This design was run with modified .lib files in place of the original ASAP7 PDK's. Gate delays, capacitances and power were changed (see the excerpt below), so these are not the results of the original ASAP7. The PDK's .lef, .gds and wire RC files are unchanged.

==> src/rtl/piso_pkg.sv <==
// Shared types for the parallel-in, serial-out serializer.
package piso_pkg;

  typedef enum logic {IDLE, SHIFT} piso_state_t;

endpackage

==> src/rtl/piso_serializer.sv <==
// Parallel-in, serial-out shift register with valid/ready word intake and
// strobe-paced bit output framed by sout_valid / sout_last.
module piso_serializer
  import piso_pkg::*;
#(
  parameter int WIDTH     = 8,
  parameter bit MSB_FIRST = 1'b1
) (
  input  logic             clk,
  input  logic             rst_n,
  input  logic             shift_en,
  input  logic [WIDTH-1:0] din,
  input  logic             din_valid,
  output logic             din_ready,
  output logic             sout,
  output logic             sout_valid,
  output logic             sout_last,
  output logic             busy
);

  localparam int CNT_W = $clog2(WIDTH);
  localparam logic [CNT_W-1:0] CNT_LAST = CNT_W'(WIDTH - 1);

  piso_state_t      state, state_nxt;
  logic [WIDTH-1:0] sreg, sreg_nxt;
  logic [CNT_W-1:0] cnt, cnt_nxt;
  logic             sout_nxt;
  logic             accept;

  // The output-end bit of sreg is always the bit currently on sout.
  function automatic logic first_bit(input logic [WIDTH-1:0] word);
    return MSB_FIRST ? word[WIDTH-1] : word[0];
  endfunction

  function automatic logic next_bit(input logic [WIDTH-1:0] word);
    return MSB_FIRST ? word[WIDTH-2] : word[1];
  endfunction

  function automatic logic [WIDTH-1:0] shift_word(input logic [WIDTH-1:0] word);
    return MSB_FIRST ? {word[WIDTH-2:0], 1'b0} : {1'b0, word[WIDTH-1:1]};
  endfunction

  assign sout_valid = (state == SHIFT);
  assign sout_last  = sout_valid && (cnt == CNT_LAST);
  assign busy       = sout_valid;
  assign din_ready  = (state == IDLE) || (sout_last && shift_en);
  assign accept     = din_valid && din_ready;

  always_ff @(posedge clk or negedge rst_n) begin
    if (!rst_n) begin
      state <= IDLE;
      sreg  <= '0;
      cnt   <= '0;
      sout  <= 1'b0;
    end else begin
      state <= state_nxt;
      sreg  <= sreg_nxt;
      cnt   <= cnt_nxt;
      sout  <= sout_nxt;
    end
  end

  always_comb begin
    state_nxt = state;
    sreg_nxt  = sreg;
    cnt_nxt   = cnt;
    sout_nxt  = sout;
    if (accept) begin
      // Also covers the no-bubble reload on the last bit of a word.
      state_nxt = SHIFT;
      sreg_nxt  = din;
      cnt_nxt   = '0;
      sout_nxt  = first_bit(din);
    end else if (state == SHIFT && shift_en) begin
      if (cnt != CNT_LAST) begin
        sreg_nxt = shift_word(sreg);
        cnt_nxt  = cnt + 1'b1;
        sout_nxt = next_bit(sreg);
      end else begin
        state_nxt = IDLE;
        sout_nxt  = 1'b0;
      end
    end
  end

endmodule

==> config.mk <==
export PLATFORM = asap7
export DESIGN_NAME = piso_serializer
export DESIGN_NICKNAME = d
export VERILOG_FILES = /design/src/rtl/piso_pkg.sv /design/src/rtl/piso_serializer.sv
export SDC_FILE = /design/constraint.sdc
export NUM_CORES = 1
export LEC_CHECK = 0
export ABC_AREA = 1
export BC_NLDM_LIB_FILES = /design/modified/asap7sc7p5t_AO_RVT_FF_nldm_211120.lib /design/modified/asap7sc7p5t_INVBUF_RVT_FF_nldm_220122.lib /design/modified/asap7sc7p5t_OA_RVT_FF_nldm_211120.lib /design/modified/asap7sc7p5t_SIMPLE_RVT_FF_nldm_211120.lib /design/modified/asap7sc7p5t_SEQ_RVT_FF_nldm_220123.lib
export BUFFER_PORTS_ARGS = -buffer_cell BUFx2_ASAP7_75t_R
export CAP_MARGIN = 40
export CORE_MARGIN = 1.2
export CORE_UTILIZATION = 48
export CORNER = BC
export DETAILED_ROUTE_END_ITERATION = 8
export GPL_ROUTABILITY_DRIVEN = 0
export GPL_TIMING_DRIVEN = 0
export PLACE_DENSITY = 0.71
export SYNTH_ARGS = -nofsm -noshare
export SYNTH_HDL_FRONTEND = slang
export SYNTH_SLANG_ARGS = --single-unit
==> constraint.sdc <==
# times in ps, capacitances in fF
create_clock -name clk -period 170 [get_ports clk]
set_input_delay 34 -clock clk [delete_from_list [all_inputs] [get_ports clk]]
set_output_delay 34 -clock clk [all_outputs]
set_load 10 [all_outputs]
==> asap7_excerpts/config.mk <==
# Some lines of asap7/config.mk
# A value set with ?= is a default, which the design's own settings replace.
export DONT_USE_CELLS          = *x1p*_ASAP7* *xp*_ASAP7*
export DONT_USE_CELLS          += SDF* ICG*
export PLACE_DENSITY ?= 0.60
export MIN_ROUTING_LAYER       ?= M2
export MIN_CLK_ROUTING_LAYER   ?= M4
export MAX_ROUTING_LAYER       ?= M7
==> asap7_excerpts/tech.lef <==
# Some lines of asap7/lef/asap7_tech_1x_201209.lef
LAYER M2
  TYPE ROUTING ;
  DIRECTION HORIZONTAL ;
  WIDTH 0.018 ;
  PITCH 0.045 0.036 ;
END M2
LAYER M3
  TYPE ROUTING ;
  DIRECTION VERTICAL ;
  PITCH 0.036 ;
  WIDTH 0.018 ;
END M3
LAYER M4
  TYPE ROUTING ;
  DIRECTION HORIZONTAL ;
  PITCH 0.048 ;
  WIDTH 0.024 ;
END M4
LAYER M5
  TYPE ROUTING ;
  DIRECTION VERTICAL ;
  PITCH 0.048 ;
  WIDTH 0.024 ;
END M5
LAYER M6
  TYPE ROUTING ;
  DIRECTION HORIZONTAL ;
  PITCH 0.064 ;
  WIDTH 0.032 ;
END M6
LAYER M7
  TYPE ROUTING ;
  DIRECTION VERTICAL ;
  PITCH 0.064 ;
  WIDTH 0.032 ;
  TYPE ROUTING ;
  DIRECTION VERTICAL ;
END M7
# Some lines of asap7/lef/asap7sc7p5t_28_R_1x_220121a.lef
SITE asap7sc7p5t
  CLASS CORE ;
  SIZE 0.054 BY 0.270 ;
END asap7sc7p5t
==> asap7_excerpts/setRC.tcl <==
# Some lines of asap7/setRC.tcl
# Resistance in kohm and capacitance in fF, per um of wire. Final timing uses extracted values instead.
set_layer_rc -layer M2 -resistance 4.62311E-02 -capacitance 1.84542E-01
set_layer_rc -layer M3 -resistance 3.63251E-02 -capacitance 1.53955E-01
set_layer_rc -layer M4 -resistance 2.03083E-02 -capacitance 1.89434E-01
set_layer_rc -layer M5 -resistance 1.93005E-02 -capacitance 1.71593E-01
set_layer_rc -layer M6 -resistance 1.18619E-02 -capacitance 1.76146E-01
set_layer_rc -layer M7 -resistance 1.25311E-02 -capacitance 1.47030E-01
set_wire_rc -signal -resistance 3.23151E-02 -capacitance 1.73323E-01
set_wire_rc -clock -resistance 5.13971E-02 -capacitance 1.44549E-01
==> asap7_excerpts/modified/cells.lib <==
/* modified .lib: these are not the original PDK's values */
/* An excerpt, not the whole library; the values are the modified ones that the flow read. Cells:
   for some kinds of gate, the type with the most instances after synthesis (run 1). It also covers
   part of the worst setup path after synthesis (run 1). Delay tables are given for some arcs of
   that path, cut to the rows and columns near its slews and loads. Further tables are examples,
   with their first few index points only. All files have the units and conditions of the first.
   Everything else is left out. */
/* /design/modified/asap7sc7p5t_AO_RVT_FF_nldm_211120.lib (modified) */
library (asap7sc7p5t_AO_RVT_FF_nldm_211120) {
  delay_model : table_lookup;
  capacitive_load_unit (1,ff);
  leakage_power_unit : "1pW";
  time_unit : "1ps";
  voltage_unit : "1V";
  nom_voltage : 0.77;
  lu_table_template (delay_template_7x7_x1) {
    variable_1 : input_net_transition;
    variable_2 : total_output_net_capacitance;
  }
  cell (AOI21x1_ASAP7_75t_R) {
    area : 0.11664;
    leakage_power () {
      value : 180.975;
    }
    pin (Y) {
      direction : output;
      function : "(!A1 * !B) + (!A2 * !B)";
      max_capacitance : 23.04;
      timing () {
        related_pin : "A1";
        timing_sense : negative_unate;
        timing_type : combinational;
        cell_rise (delay_template_7x7_x1) {
          index_1 ("5, 10");
          index_2 ("0.36, 0.72, 1.44");
          values ( \
            "6.62464, 7.77485, 9.96641", \
            "7.66827, 8.94696, 11.1765" \
          );
        }
      }
    }
    pin (A1) {
      direction : input;
      capacitance : 1.04142;
    }
    pin (A2) {
      direction : input;
      capacitance : 0.915407;
    }
    pin (B) {
      direction : input;
      capacitance : 1.04296;
    }
  }
}
/* /design/modified/asap7sc7p5t_INVBUF_RVT_FF_nldm_220122.lib (modified) */
library (asap7sc7p5t_INVBUF_RVT_FF_nldm_211120) {
  lu_table_template (delay_template_7x7_x1) {
    variable_1 : input_net_transition;
    variable_2 : total_output_net_capacitance;
  }
  cell (BUFx6f_ASAP7_75t_R) {
    area : 0.1458;
    leakage_power () {
      value : 600.139;
    }
    pin (Y) {
      direction : output;
      function : "A";
      max_capacitance : 184.32;
      timing () {
        related_pin : "A";
        timing_sense : positive_unate;
        timing_type : combinational;
        cell_fall (delay_template_7x7_x1) {
          index_1 ("5, 10, 20, 40");
          index_2 ("2.88, 5.76, 11.52, 23.04");
          values ( \
            "18.3095, 20.87, 25.1729, 32.8061", \
            "20.9832, 23.525, 27.8597, 35.4774", \
            "25.8117, 28.393, 32.6482, 40.2617", \
            "32.7419, 35.4663, 39.9188, 47.6966" \
          );
        }
      }
    }
    pin (A) {
      direction : input;
      capacitance : 1.21318;
    }
  }
  cell (INVx1_ASAP7_75t_R) {
    area : 0.04374;
    leakage_power () {
      value : 61.6446;
    }
    pin (Y) {
      direction : output;
      function : "!A";
      max_capacitance : 46.08;
    }
    pin (A) {
      direction : input;
      capacitance : 0.704227;
    }
  }
  cell (INVx2_ASAP7_75t_R) {
    area : 0.05832;
    pin (Y) {
      direction : output;
      function : "!A";
      max_capacitance : 92.16;
      timing () {
        related_pin : "A";
        timing_sense : negative_unate;
        timing_type : combinational;
        cell_fall (delay_template_7x7_x1) {
          index_1 ("5, 10, 20, 40");
          index_2 ("1.44, 2.88");
          values ( \
            "5.05591, 7.01099", \
            "6.31546, 8.70129", \
            "7.94146, 11.1256", \
            "9.96628, 14.2694" \
          );
        }
      }
    }
    pin (A) {
      direction : input;
      capacitance : 1.36006;
    }
  }
}
/* /design/modified/asap7sc7p5t_OA_RVT_FF_nldm_211120.lib (modified) */
library (asap7sc7p5t_OA_RVT_FF_nldm_211120) {
  lu_table_template (delay_template_7x7_x1) {
    variable_1 : input_net_transition;
    variable_2 : total_output_net_capacitance;
  }
  power_lut_template (power_template_7x7_x1) {
    variable_1 : input_transition_time;
    variable_2 : total_output_net_capacitance;
  }
  cell (OAI21x1_ASAP7_75t_R) {
    area : 0.11664;
    leakage_power () {
      value : 199.633;
    }
    pin (Y) {
      direction : output;
      function : "(!A1 * !A2) + (!B)";
      max_capacitance : 46.08;
      timing () {
        related_pin : "A2";
        timing_sense : negative_unate;
        timing_type : combinational;
        cell_rise (delay_template_7x7_x1) {
          index_1 ("10, 20");
          index_2 ("0.72, 1.44, 2.88");
          values ( \
            "8.44506, 10.2734, 13.8351", \
            "10.1974, 12.2859, 16.1364" \
          );
        }
      }
      internal_power () {
        related_pin : "B";
        when : "(!A1 * A2)";
        rise_power (power_template_7x7_x1) {
          index_1 ("5, 10, 20");
          index_2 ("0.72, 1.44, 2.88");
          values ( \
            "0.291415, 0.29705, 0.304887", \
            "0.284664, 0.288064, 0.295249", \
            "0.284745, 0.287325, 0.290014" \
          );
        }
      }
    }
    pin (A1) {
      direction : input;
      capacitance : 0.9418;
    }
    pin (A2) {
      direction : input;
      capacitance : 0.819979;
    }
    pin (B) {
      direction : input;
      capacitance : 1.04796;
    }
  }
}
/* /design/modified/asap7sc7p5t_SIMPLE_RVT_FF_nldm_211120.lib (modified) */
library (asap7sc7p5t_SIMPLE_RVT_FF_nldm_250407) {
  lu_table_template (delay_template_7x7) {
    variable_1 : input_net_transition;
    variable_2 : total_output_net_capacitance;
  }
  power_lut_template (power_template_7x7) {
    variable_1 : input_transition_time;
    variable_2 : total_output_net_capacitance;
  }
  cell (AND2x2_ASAP7_75t_R) {
    area : 0.08748;
    cell_leakage_power : 233.957;
    leakage_power () {
      value : 233.957;
    }
    pin (Y) {
      direction : output;
      function : "(A * B)";
      max_capacitance : 92.16;
      timing () {
        related_pin : "A";
        timing_sense : positive_unate;
        timing_type : combinational;
        cell_rise (delay_template_7x7) {
          index_1 ("5, 10");
          index_2 ("1.44, 2.88, 5.76");
          values ( \
            "13.6336, 15.9681, 19.9951", \
            "14.5436, 16.8759, 20.8976" \
          );
        }
      }
    }
    pin (A) {
      direction : input;
      capacitance : 0.62208;
    }
    pin (B) {
      direction : input;
      capacitance : 0.634712;
    }
  }
  cell (NAND2x1_ASAP7_75t_R) {
    area : 0.08748;
    cell_leakage_power : 140.204;
    leakage_power () {
      value : 140.204;
    }
    pin (Y) {
      direction : output;
      function : "(!A) + (!B)";
      max_capacitance : 46.08;
      internal_power () {
        related_pin : "B";
        rise_power (power_template_7x7) {
          index_1 ("5, 10, 20");
          index_2 ("0.72, 1.44, 2.88");
          values ( \
            "0.202014, 0.220866, 0.238116", \
            "0.184248, 0.200605, 0.21963", \
            "0.177968, 0.187753, 0.20088" \
          );
        }
      }
    }
    pin (A) {
      direction : input;
      capacitance : 1.04661;
    }
    pin (B) {
      direction : input;
      capacitance : 1.04813;
    }
  }
  cell (NAND2x2_ASAP7_75t_R) {
    area : 0.1458;
    pin (Y) {
      direction : output;
      function : "(!A) + (!B)";
      max_capacitance : 92.16;
      timing () {
        related_pin : "B";
        timing_sense : negative_unate;
        timing_type : combinational;
        cell_rise (delay_template_7x7) {
          index_1 ("5, 10");
          index_2 ("1.44, 2.88, 5.76");
          values ( \
            "6.65968, 8.86461, 13.0548", \
            "8.31912, 10.544, 14.7541" \
          );
        }
        cell_fall (delay_template_7x7) {
          index_1 ("20, 40");
          index_2 ("1.44, 2.88, 5.76");
          values ( \
            "8.04706, 10.6132, 14.6833", \
            "9.62343, 13.052, 18.4591" \
          );
        }
      }
    }
    pin (A) {
      direction : input;
      capacitance : 2.03612;
    }
    pin (B) {
      direction : input;
      capacitance : 2.15511;
    }
  }
  cell (NOR2x2_ASAP7_75t_R) {
    area : 0.1458;
    cell_leakage_power : 132.118;
    leakage_power () {
      value : 132.118;
    }
    pin (Y) {
      direction : output;
      function : "(!A * !B)";
      max_capacitance : 92.16;
      timing () {
        related_pin : "B";
        timing_sense : negative_unate;
        timing_type : combinational;
        cell_rise (delay_template_7x7) {
          index_1 ("10, 20, 40, 80");
          index_2 ("1.44, 2.88, 5.76");
          values ( \
            "8.67721, 11.1122, 15.5488", \
            "10.7387, 13.9642, 19.1864", \
            "13.5051, 17.6863, 24.5224", \
            "17.1216, 22.6257, 31.5735" \
          );
        }
      }
    }
    pin (A) {
      direction : input;
      capacitance : 2.29806;
    }
    pin (B) {
      direction : input;
      capacitance : 2.42697;
    }
  }
  cell (OR2x2_ASAP7_75t_R) {
    area : 0.08748;
    cell_leakage_power : 144.179;
    leakage_power () {
      value : 144.179;
    }
    pin (Y) {
      direction : output;
      function : "(A) + (B)";
      max_capacitance : 92.16;
      timing () {
        related_pin : "A";
        timing_sense : positive_unate;
        timing_type : combinational;
        cell_rise (delay_template_7x7) {
          index_1 ("5, 10, 20");
          index_2 ("1.44, 2.88");
          values ( \
            "13.5695, 15.807", \
            "15.0522, 17.2839", \
            "17.8466, 20.0783" \
          );
        }
      }
    }
    pin (A) {
      direction : input;
      capacitance : 0.57986;
    }
    pin (B) {
      direction : input;
      capacitance : 0.577762;
    }
  }
  cell (TIEHIx1_ASAP7_75t_R) {
    area : 0.04374;
    cell_leakage_power : 1.07241;
    leakage_power () {
      value : 1.07241;
    }
    pin (H) {
      direction : output;
      function : "1";
    }
  }
}
/* /design/modified/asap7sc7p5t_SEQ_RVT_FF_nldm_220123.lib (modified) */
library (asap7sc7p5t_SEQ_RVT_FF_nldm_220123) {
  lu_table_template (delay_template_7x7) {
    variable_1 : input_net_transition;
    variable_2 : total_output_net_capacitance;
  }
  power_lut_template (passive_power_template_7x1) {
    variable_1 : input_transition_time;
  }
  cell (DFFASRHQNx1_ASAP7_75t_R) {
    area : 0.37908;
    leakage_power () {
      value : 337.488;
    }
    pin (QN) {
      direction : output;
      function : "IQN";
      max_capacitance : 46.08;
      timing () {
        related_pin : "CLK";
        timing_sense : non_unate;
        timing_type : rising_edge;
        cell_fall (delay_template_7x7) {
          index_1 ("5, 10");
          index_2 ("2.88, 5.76, 11.52");
          values ( \
            "44.8863, 54.1343, 69.0487", \
            "46.3627, 55.6079, 70.5217" \
          );
        }
      }
    }
    pin (CLK) {
      direction : input;
      capacitance : 0.432711;
      internal_power () {
        when : "(!D * !RESETN * !SETN * !QN)";
        rise_power (passive_power_template_7x1) {
          index_1 ("5, 10, 20");
          values ( \
            "0.2676, 0.263728, 0.259978" \
          );
        }
      }
    }
    pin (D) {
      direction : input;
      capacitance : 0.536149;
    }
    pin (RESETN) {
      direction : input;
      capacitance : 0.690502;
    }
    pin (SETN) {
      direction : input;
      capacitance : 1.00144;
    }
    ff (IQN,IQNN) {
      clear : "!SETN";
      clocked_on : "CLK";
      next_state : "!D";
      preset : "!RESETN";
    }
  }
}
The following results are with the modified .lib, not the original.
The excerpt's cells in the synthesized netlist (run 1).
Instances and area: INVx1 (number 19, area 0.831 um^2); NAND2x1 (number 17, area 1.487 um^2); DFFASRHQNx1 (number 12, area 4.549 um^2); OAI21x1 (number 11, area 1.283 um^2); NAND2x2 (number 7, area 1.021 um^2); INVx2 (number 5, area 0.292 um^2); BUFx6f (number 2, area 0.292 um^2); AOI21x1 (number 2, area 0.233 um^2); AND2x2 (number 2, area 0.175 um^2); NOR2x2 (number 1, area 0.146 um^2); OR2x2 (number 1, area 0.087 um^2); TIEHIx1 (number 1, area 0.044 um^2); types not in the excerpt (9) (number 11, area 1.079 um^2); all cells (number 91, area 11.518 um^2).

Slew, load and delay along the worst setup path after synthesis (run 1). Ideal clock, no wire load.

Path type: register to register. Launch clock arrival: 0.0 ps.

Arc by arc: DFFASRHQNx1 (timing arc CLK->QN, transitions rise->fall, slew at the input 0.0 ps, load 3.46 fF, arc delay 45.3 ps); NOR2x2 (timing arc B->Y, transitions fall->rise, slew at the input 28.4 ps, load 3.50 fF, arc delay 16.8 ps); NAND2x2 (timing arc B->Y, transitions rise->fall, slew at the input 21.9 ps, load 3.53 fF, arc delay 11.8 ps); OAI21x1 (timing arc A2->Y, transitions fall->rise, slew at the input 15.3 ps, load 1.21 fF, arc delay 10.7 ps); BUFx6f (timing arc A->Y, transitions rise->rise, slew at the input 13.7 ps, load 16.49 fF, arc delay 32.4 ps); NAND2x2 (timing arc B->Y, transitions rise->fall, slew at the input 31.5 ps, load 1.91 fF, arc delay 10.0 ps); BUFx6f (timing arc A->Y, transitions fall->fall, slew at the input 13.1 ps, load 8.16 fF, arc delay 26.8 ps); OAI21x1 (timing arc A2->Y, transitions fall->rise, slew at the input 16.4 ps, load 1.36 fF, arc delay 11.3 ps); INVx2 (timing arc A->Y, transitions rise->fall, slew at the input 14.5 ps, load 2.16 fF, arc delay 8.4 ps); NAND2x2 (timing arc B->Y, transitions fall->rise, slew at the input 9.9 ps, load 0.54 fF, arc delay 6.9 ps).

Arrival: 180.4 ps. Data required time: 155.6 ps. Setup slack: -24.9 ps.

The following results are with the modified .lib, not the original.
==> results of run 1 <==
[through the flow]
stage	hold slack, ps	TNS, ps	area [um2]	instances	power, mW
CTS	4.09	-410	15.5	159	0.683
floorplan	17.8	-225	12.0	102	0.520
global route	2.77	-510	15.6	160	0.718
finish	4.68	-402	15.6	160	0.687
detailed placement	36.3	-235	14.1	151	0.566
global placement	36.1	-223	14.1	151	0.563
[final timing paths]
kind / to / startpoint / cells after the start
min reg2reg: sreg[0]$_DFFE_PN0P_ / sreg[0]$_DFFE_PN0P_ / 1
max in group asynchronous: cnt[0]$_DFFE_PN0P_ / rst_n / 2
max: din_ready / cnt[0]$_DFFE_PN0P_ / 4
min in group asynchronous: sout$_DFFE_PN0P_ / rst_n / 2
max reg2reg: sreg[6]$_DFFE_PN0P_ / cnt[0]$_DFFE_PN0P_ / 9
min: sout$_DFFE_PN0P_ / din[7] / 3
[registers in the layout, indices dropped and copies added, names as in the netlist]
signal	flops
busy	1
cnt	3
sreg	7
sout	1
[what timing repair did]
action / CTS / global route
endpoints found under the setup margin: 16 / 17
pin swaps: 4 / 1
resized for setup: 20 / 2
setup buffers: 5 / 1
hold endpoints to repair: 12 / 0
hold buffers: 1 / 0
[cells by family (layout without fill, tap and decap cells)]
logic type | after synthesis | in the layout | synth area share (%)
buffers and inverters | 29 | 53 | 14.3
AND/OR/NAND/NOR | 32 | 32 | 29.0
other | 1 | 12 | 0.380
flip-flops | 12 | 12 | 39.5
AO/OA/AOI/OAI | 17 | 17 | 16.8
[layer usage]
| layer | GRT usage (%) | vias up |
|---|---|---|
| M1 | - | 322 |
| M7 | 0 | - |
| M4 | 2.03 | 13 |
| M2 | 9.16 | 409 |
| M3 | 9.77 | 30 |
| M5 | 2.58 | 0 |
| M6 | 0 | 0 |
[cells in the final DEF, fill, tap and decap left out, types with 2 or more instances in the layout]
cell / n
BUFx3_ASAP7_75t_R: 6
INVx2_ASAP7_75t_R: 5
INVx1_ASAP7_75t_R: 19
DFFASRHQNx1_ASAP7_75t_R: 12
AOI21x1_ASAP7_75t_R: 2
AND3x1_ASAP7_75t_R: 2
AO21x1_ASAP7_75t_R: 2
TIEHIx1_ASAP7_75t_R: 12
NAND2x1_ASAP7_75t_R: 17
OAI21x1_ASAP7_75t_R: 11
BUFx12f_ASAP7_75t_R: 3
BUFx2_ASAP7_75t_R: 14
BUFx6f_ASAP7_75t_R: 4
NAND2x2_ASAP7_75t_R: 7
[area by class of cell]
class | count | share of cell area (%)
repair buffers | 22 | 15.6
inverters | 25 | 7.65
tie cells | 12 | 3.36
multi-input cells | 49 | 34.1
flip-flops and latches | 12 | 29.1
well taps | 34 | 6.34
clock buffers | 3 | 1.40
plain buffers | 3 | 2.43
[worst register-to-register path: stages, from the launching register on]
cell	delay [ps]
DFFASRHQNx1_ASAP7_75t_R	50
NOR2x2_ASAP7_75t_R	18
NAND2x2_ASAP7_75t_R	9
OAI21x1_ASAP7_75t_R	16
BUFx4f_ASAP7_75t_R	31
NAND2x2_ASAP7_75t_R	10
BUFx6f_ASAP7_75t_R	27
OAI21x1_ASAP7_75t_R	14
INVx2_ASAP7_75t_R	9
NAND2x2_ASAP7_75t_R	7
[power by group through the flow]
stage               Combinational, mW  Sequential (mW)  Clock [mW]
floorplan                       0.344            0.175           0
global placement                0.386            0.177           0
detailed placement              0.388            0.178           0
CTS                             0.464            0.172      0.0468
global route                    0.493            0.175      0.0503
finish                          0.469            0.172      0.0454
==> impl_metrics.tcl, run 1 <==
set metrics [dict create \
    status "finished, violations left" \
    violations "setup timing" \
    worstPathBufferInverterCount 1 \
    synth.distinct_cells 21 \
    fillerInstances 127 \
    detail_route.first_pass.iterations 2 \
    timing.fmax_ghz 4.91 \
    path_delay_family "flip-flops" \
    initial_utilization_pct 52.2 \
    slowest_stage "DFFASRHQNx1_ASAP7_75t_R" \
    synthMostInstantiatedCell "INVx1_ASAP7_75t_R" \
    globalRouteTotalUtil_pct 4.79 \
    postSynthAreaPerCell_um2 0.127 \
    ys_top_cells_by_area "DFFASRHQNx1_ASAP7_75t_R, NAND2x1_ASAP7_75t_R, OAI21x1_ASAP7_75t_R" \
    cp.arrival_ps 170 \
    share_of_synthesized_area_occupied_by_flip_flops_and_latches_pct 39.5 \
    synth_area_leader_cell "DFFASRHQNx1_ASAP7_75t_R" \
    finalWorstPathRequiredPeriod_ps 204 \
    intPower_mw 0.329 \
    hold_path.class "in2reg" \
    async_reset_ff_share_pct 100 \
    timing.clock.skew_ps 2.59 \
    wl_m4_um 14 \
    hold_viol 0 \
    fp.dieH_um 7.30 \
    antenna_cells_inserted 0 \
    clk_transition_reported_paths_ps 22 \
    drt_drc_violations_left 0 \
    criticalPathCategory "reg2out" \
    netlist_area_um2 11.5 \
    wl_m2_um 65 \
    cts_inserted_buffers 3 \
    floorplan.core_area_um2 22.1 \
    rows 17 \
    worst_skew_pair_later_pin_latency_ps 46 \
    m3_length_um 89 \
    r2r_slack_ps -33 \
    pin_count 17 \
    slew_headroom_pct 82.2 \
    share_seq_of_total_power_pct 25.1 \
    power.share.combinational_pct 68.3 \
    die_width_um 7.30 \
    route.final.wire_length_um 179 \
    clock_tree.root_cell "BUFx2_ASAP7_75t_R" \
    post_route_cells_drive_above_1_share_pct 36.5 \
    final_core_util_pct 70.9 \
    grt_first_pass_wirelength_um 314 \
    layout_area_overhead_pct 35.7 \
    cellLeakagePower_nw 18.3 \
    ys.flop_type "DFFASRHQNx1_ASAP7_75t_R" \
    clock_tree.buffer_depth 2 \
    hpwl_um 138 \
    flop_and_latch_count_out_of_synthesis 12 \
    final.period_utilization_pct 120 \
    highest_layer "M5" \
    ant_nets 0 \
    timing.critical_path.fanout_max 3 \
    cts_tree "done" \
    worst_ir_drop_vdd_mv 14.0 \
    timing.final.ws_setup_ps -33.8 \
    rsz0062_at_grt "true" \
    number_of_global_route_vias_before_repair 808 \
    clock_share_of_power_pct 6.6 \
    synthCells 91 \
    max_cap_viol_count 0 \
    placement.io_buffers 15 \
    pre_cts_ws_ps -24.9 \
    area.sequential_um2 4.55 \
    yosysWarnings 1 \
    avgRoutedWirePerCell_um 1.12 \
    powerDensity_nw_per_um2 43900 \
    grt_start_max_net_pins 13 \
    final_net_count 140 \
    critical_path.startpoint_type "register" \
    average_vias_per_placed_instance 4.84 \
    max_slew.worst_pin.slew_ps 56.8 \
    swShare_pct 52.1 \
    power.net_switching_mw 0.358 \
    setup_viol 16 \
    gr-total-overflow 0 \
    multiInputGateArea_um2 5.34 \
    dr_total_vias 774 \
    synthTopCellsByCount "INVx1_ASAP7_75t_R, NAND2x1_ASAP7_75t_R, DFFASRHQNx1_ASAP7_75t_R" \
    timing.critical_path.cells "NOR2x2 > NAND2x2 > OAI21x1 > BUFx12f" \
    number_of_drc_violations_after_detailed_routing_iteration_0 14 \
    post-synth-top-area-fraction_pct 39.5 \
    die_area_um2 53.3 \
    finalMaxSlewViolations 0 \
    cts.sinks 12 \
    number_of_levels_in_the_clock_h_tree 1 \
    worst_ep_required_time_ps 136 \
    worstSetupEndpointType "output pin" \
    critPathMaxStageDelay_ps 50 \
]
Power figures use the tool's default switching activity.
==> run 2: changes to the inputs <==
--- a/config.mk
+++ b/config.mk
@@ -9,7 +9,7 @@
 export BC_NLDM_LIB_FILES = /design/modified/asap7sc7p5t_AO_RVT_FF_nldm_211120.lib /design/modified/asap7sc7p5t_INVBUF_RVT_FF_nldm_220122.lib /design/modified/asap7sc7p5t_OA_RVT_FF_nldm_211120.lib /design/modified/asap7sc7p5t_SIMPLE_RVT_FF_nldm_211120.lib /design/modified/asap7sc7p5t_SEQ_RVT_FF_nldm_220123.lib
 export BUFFER_PORTS_ARGS = -buffer_cell BUFx2_ASAP7_75t_R
 export CAP_MARGIN = 40
-export CORE_MARGIN = 1.2
+export CORE_MARGIN = 1
 export CORE_UTILIZATION = 48
 export CORNER = BC
 export DETAILED_ROUTE_END_ITERATION = 8
The following results are with the modified .lib, not the original.
==> run 2 against run 1 <==
- the run still ends with setup timing unresolved
- critical path depth is the same
- sequential power is essentially flat
- first-iteration DRC count shrank 50%
- worst hold slack lost 1.1 ps
- register-to-register slack is essentially flat
- non-clock buffer count grew 3
- total power grew 7.5%
- flip-flop and latch count is the same
- clock skew is essentially flat
- global-route usage grew 0.54 points
- utilization grew 2.1 points
- critical path type unchanged
- largest cell class unchanged
==> impl_metrics.tcl, run 2 (synthesis results as in run 1) <==
set metrics [dict create \
    antenna_cells_inserted 0 \
    critPathMaxStageDelay_ps 51 \
    largestRegisters "sreg (7), cnt (3)" \
    total_design_power_mw 0.738 \
    rsz0062_at_grt "true" \
    fp.dieH_um 6.90 \
    detail_route.first_pass.iterations 2 \
    hold_viol 0 \
    number_of_global_route_vias_before_repair 805 \
    worst_ir_drop_vdd_mv 17.8 \
    initial_utilization_pct 51.6 \
    post-place-cells 151 \
    number_of_drc_violations_after_detailed_routing_iteration_0 7 \
    average_vias_per_placed_instance 4.88 \
    placement.io_buffers 15 \
    criticalPathCategory "reg2out" \
    critical_path.startpoint_type "register" \
    mostFrequentLayoutCell "INVx1_ASAP7_75t_R" \
    pin_count 17 \
    rr_startpoint "cnt[0]$_DFFE_PN0P_" \
    final-instance-count-excl-fill 164 \
    cellLeakagePower_nw 19.9 \
    clock_tree.root_cell "BUFx2_ASAP7_75t_R" \
    worstSetupEndpointType "output pin" \
    worst_ep_required_time_ps 136 \
    grt_start_max_net_pins 13 \
    powerDensity_nw_per_um2 45400 \
    slew_headroom_pct 82.7 \
    power.share.combinational_pct 67.5 \
    share_seq_of_total_power_pct 23.5 \
    hpwl_um 132 \
    intPower_mw 0.367 \
    setup_viol 16 \
    rows 17 \
    gr-total-overflow 0 \
    avgRoutedWirePerCell_um 1.15 \
    power.net_switching_mw 0.371 \
    timing.critical_path.fanout_max 3 \
    die_width_um 6.90 \
    worst_skew_pair_later_pin_latency_ps 47 \
    detailed_place.area_um2 14.1 \
    crit_start "cnt[0]$_DFFE_PN0P_" \
    dr_total_vias 800 \
    cp.arrival_ps 173 \
    clock_share_of_power_pct 9.0 \
    post_route_cells_drive_above_1_share_pct 39.2 \
    final_net_count 143 \
    timing.fmax_ghz 4.83 \
    finalWorstPathRequiredPeriod_ps 207 \
    cts_inserted_buffers 3 \
    layout_area_overhead_pct 41.3 \
    slowest_stage "DFFASRHQNx1_ASAP7_75t_R" \
    status "finished, violations left" \
    pre_cts_ws_ps -24.7 \
    route.final.wire_length_um 188 \
    timing.final.ws_setup_ps -37.1 \
    final.period_utilization_pct 122 \
    layout_common_cells "INVx1_ASAP7_75t_R, NAND2x1_ASAP7_75t_R, BUFx2_ASAP7_75t_R, DFFASRHQNx1_ASAP7_75t_R, TIEHIx1_ASAP7_75t_R" \
    max_slew.worst_pin.slew_ps 55.3 \
    setup_tns_ps -408 \
    holdCritStartpoint "din[7]" \
    swShare_pct 50.3 \
    regMostFlops "sreg" \
    finalMaxSlewViolations 0 \
    grt_first_pass_wirelength_um 330 \
    timing.critical_path.cells "NOR2x2 > NAND2x2 > OAI21x1 > BUFx12f" \
    max_cap_viol_count 0 \
    hold_path.class "in2reg" \
    clock_tree.buffer_depth 2 \
    ant_nets 0 \
    number_of_levels_in_the_clock_h_tree 1 \
    clk_transition_reported_paths_ps 24 \
    die_area_um2 47.6 \
    floorplan.core_area_um2 22.3 \
    drt_drc_violations_left 0 \
    globalRouteTotalUtil_pct 5.33 \
    timing.clock.skew_ps 2.60 \
    cts.sinks 12 \
    largest_register_ffs 7 \
    fin_area_um2 16.3 \
    violations "setup timing" \
    cts_tree "done" \
]
[run 2: cell type report]
type	instances	area (um2)
sequential	12	4.55
timing repair buffer	25	2.84
multi-input combinational	49	5.39
fill	125	6.04
tap	34	0.991
clock buffer	4	0.394
inverter	25	1.20
buffer	3	0.379
tie	12	0.525
[run 2: final timing paths]
path / endpoint / slack [ps] / depth (start not counted)
setup / recovery: din_ready / -37 / 4
hold / removal: sout$_DFFE_PN0P_ / 4 / 3
setup reg to reg: sreg[2]$_DFFE_PN0P_ / -32 / 9
hold reg to reg: sreg[0]$_DFFE_PN0P_ / 37 / 1
max in group asynchronous: cnt[1]$_DFFE_PN0P_ / 143 / 2
min in group asynchronous: sout$_DFFE_PN0P_ / 15 / 2
[run 2: what timing repair did]
item,4_1_cts,5_1_grt
hold buffers,1,0
gates resized for setup,21,8
pin swaps,4,5
cloned,0,1
endpoints found under the setup margin,16,17
hold endpoints to repair,12,0
setup buffers,5,3
[run 2: power groups by stage]
stage | Clock, mW | Sequential, mW | Combinational, mW
global placement | 0 | 0.177 | 0.385
detailed placement | 0 | 0.178 | 0.387
CTS | 0.0678 | 0.174 | 0.463
floorplan | 0 | 0.175 | 0.344
finish | 0.0662 | 0.174 | 0.498
global route | 0.0711 | 0.177 | 0.521
[run 2: layer usage]
layer / track usage, % / vias to the layer above / routed length, um
M7: 0 / - / 0
M6: 0 / 0 / 0
M2: 11.1 / 418 / 70
M3: 10.3 / 41 / 95
M5: 2.98 / 0 / 10
M4: 1.80 / 12 / 12
M1: - / 329 / -
[run 2: critical path, delay by kind of cell, from the launching register on]
kind            cells  cell delay [ps]
compound gates      1               17
simple gates        2               26
buf+inv             1               29
flops               1               51
[run 2: metrics by stage]
step	utilization, %	hold WS (ps)
floorplan	-	17.8
global placement	63.1	36.2
detailed placement	63.1	36.3
CTS	70.3	2.60
global route	72.9	1.96
finish	72.9	3.57
==> run 3: changes to the inputs <==
--- a/config.mk
+++ b/config.mk
@@ -16,6 +16,7 @@
 export GPL_ROUTABILITY_DRIVEN = 0
 export GPL_TIMING_DRIVEN = 0
 export PLACE_DENSITY = 0.71
+export SETUP_SLACK_MARGIN = 10.0
 export SYNTH_ARGS = -nofsm -noshare
 export SYNTH_HDL_FRONTEND = slang
 export SYNTH_SLANG_ARGS = --single-unit
The following results are with the modified .lib, not the original.
==> run 3 against run 2 <==
- the run still ends with setup timing unresolved
- worst hold slack got worse by 0.071 ps
- fmax rose by 0.59%
- cell area fell by 4.0%
- global-route usage rose by 0.12 points
- count of clock-buffer cells in the layout did not move
- critical endpoint unchanged
- setup slack improved by 1.2 ps
- first-iteration DRC count fell by 29%
==> impl_metrics.tcl, run 3 (synthesis results as in run 1) <==
set metrics [dict create \
    cts_inserted_buffers 3 \
    grt_start_max_net_pins 13 \
    ant_nets 0 \
    detailed_place.area_um2 14.1 \
    r2r_slack_ps -35 \
    grt_first_pass_wirelength_um 334 \
    rsz0062_at_grt "true" \
    average_vias_per_placed_instance 4.78 \
    number_of_drc_violations_after_detailed_routing_iteration_0 5 \
    detail_route.first_pass.iterations 2 \
    die_area_um2 47.6 \
    die_width_um 6.90 \
    hpwl_um 132 \
    regMostFlops "sreg" \
    placement.io_buffers 15 \
    timing.fmax_ghz 4.86 \
    timing.final.ws_setup_ps -35.9 \
    timing.critical_path.cells "NOR2x2 > NAND2x2 > OAI21x1 > BUFx12f" \
    worst_ir_drop_vdd_mv 16.2 \
    worst_ep_required_time_ps 136 \
    antenna_cells_inserted 0 \
    rows 17 \
    number_of_levels_in_the_clock_h_tree 1 \
    final.period_utilization_pct 121 \
    hold_path.class "in2reg" \
    largest_register_ffs 7 \
    fin_area_um2 15.6 \
    largestRegisters "sreg (7), cnt (3)" \
    worst_skew_pair_later_pin_latency_ps 48 \
    fp.dieH_um 6.90 \
    gr-total-overflow 0 \
    timing.clock.skew_ps 2.70 \
    fillerInstances 132 \
    critical_path.startpoint_type "register" \
    max_cap_viol_count 0 \
    mostFrequentLayoutCell "INVx1_ASAP7_75t_R" \
    final-instance-count-excl-fill 162 \
    cellLeakagePower_nw 17.9 \
    clock_tree.buffer_depth 2 \
    cp.arrival_ps 172 \
    finalMaxSlewViolations 0 \
    status "finished, violations left" \
    multiInputGateArea_um2 5.34 \
    globalRouteTotalUtil_pct 5.45 \
    setup_viol 16 \
    final_core_util_pct 70.0 \
    powerDensity_nw_per_um2 44300 \
    route.final.wire_length_um 181 \
    criticalPathCategory "reg2out" \
    clk_transition_reported_paths_ps 24 \
    finalWorstPathRequiredPeriod_ps 206 \
    layout_area_overhead_pct 35.6 \
    floorplan.core_area_um2 22.3 \
    clock_tree.root_cell "BUFx2_ASAP7_75t_R" \
    worstSetupEndpointType "output pin" \
    avgRoutedWirePerCell_um 1.12 \
    cts.sinks 12 \
    hold_viol 0 \
    layout_common_cells "INVx1_ASAP7_75t_R, NAND2x1_ASAP7_75t_R, BUFx2_ASAP7_75t_R, DFFASRHQNx1_ASAP7_75t_R, TIEHIx1_ASAP7_75t_R" \
    area.sequential_um2 4.55 \
    slowest_stage "DFFASRHQNx1_ASAP7_75t_R" \
    drt_drc_violations_left 0 \
    final_net_count 141 \
    number_of_global_route_vias_before_repair 809 \
    violations "setup timing" \
    slew_headroom_pct 82.3 \
    post-place-cells 151 \
    critPathMaxStageDelay_ps 50 \
    initial_utilization_pct 51.6 \
    timing.critical_path.fanout_max 3 \
    max_slew.worst_pin.slew_ps 56.6 \
    cts_tree "done" \
    dr_total_vias 774 \
    post_route_cells_drive_above_1_share_pct 38.3 \
    pin_count 17 \
]
run 3: worst paths after layout:
path	cells past startpoint	end	startpoint
max in group asynchronous	2	sreg[3]$_DFFE_PN0P_	rst_n
hold / removal	3	sout$_DFFE_PN0P_	din[7]
setup / recovery	4	din_ready	cnt[0]$_DFFE_PN0P_
min in group asynchronous	2	sout$_DFFE_PN0P_	rst_n
hold reg to reg	1	sreg[0]$_DFFE_PN0P_	sreg[0]$_DFFE_PN0P_
setup reg to reg	9	sreg[2]$_DFFE_PN0P_	cnt[1]$_DFFE_PN0P_
run 3: per-layer routing:
| layer | track usage, % | vias to the layer above | wire length [um] |
|---|---|---|---|
| M5 | 3.15 | 0 | 11 |
| M7 | 0 | - | 0 |
| M4 | 1.80 | 12 | 9 |
| M3 | 10.4 | 35 | 90 |
| M1 | - | 325 | - |
| M6 | 0 | 0 | 0 |
| M2 | 11.5 | 402 | 69 |
run 3: critical path, delay by kind of cell, from the launching register on:
| kind | cells | cell delay (ps) |
|---|---|---|
| flops | 1 | 50 |
| buf+inv | 1 | 29 |
| simple gates | 2 | 30 |
| compound gates | 1 | 14 |
run 3: report_power, final:
| part | switching (mW) | internal, mW | leakage, nW |
|---|---|---|---|
| Clock | 0.0324 | 0.0338 | 0.650 |
| Sequential | 0.0316 | 0.142 | 2.43 |
| Combinational | 0.295 | 0.157 | 14.8 |
| Total | 0.359 | 0.332 | 17.9 |
run 3: cell type report:
| type | count | area share [%] |
|---|---|---|
| Multi-Input combinational cell | 49 | 34.2 |
| Tie cell | 12 | 3.36 |
| Sequential cell | 12 | 29.1 |
| Timing Repair Buffer | 23 | 14.7 |
| Tap cell | 34 | 6.35 |
| Buffer | 3 | 2.05 |
| Clock buffer | 4 | 2.52 |
| Inverter | 25 | 7.75 |
run 3: what timing repair did:
action / 4_1_cts / 5_1_grt
gates resized for setup: 19 / 2
endpoints found under the hold margin: 12 / 0
gates cloned: 1 / 0
hold buffers: 1 / 0
setup buffers: 5 / 1
endpoints found under the setup margin: 17 / 17
pin swaps: 4 / 3
run 3: metrics by stage:
stage,hold slack [ps],power [mW],setup TNS [ps],setup slack [ps]
6_report,3.50,0.691,-434,-35.9
5_1_grt,2.09,0.723,-567,-44.6
4_1_cts,2.60,0.697,-568,-48.1
3_5_place_dp,36.3,0.566,-226,-24.7
3_3_place_gp,36.2,0.563,-222,-24.7
2_1_floorplan,17.8,0.520,-225,-24.0
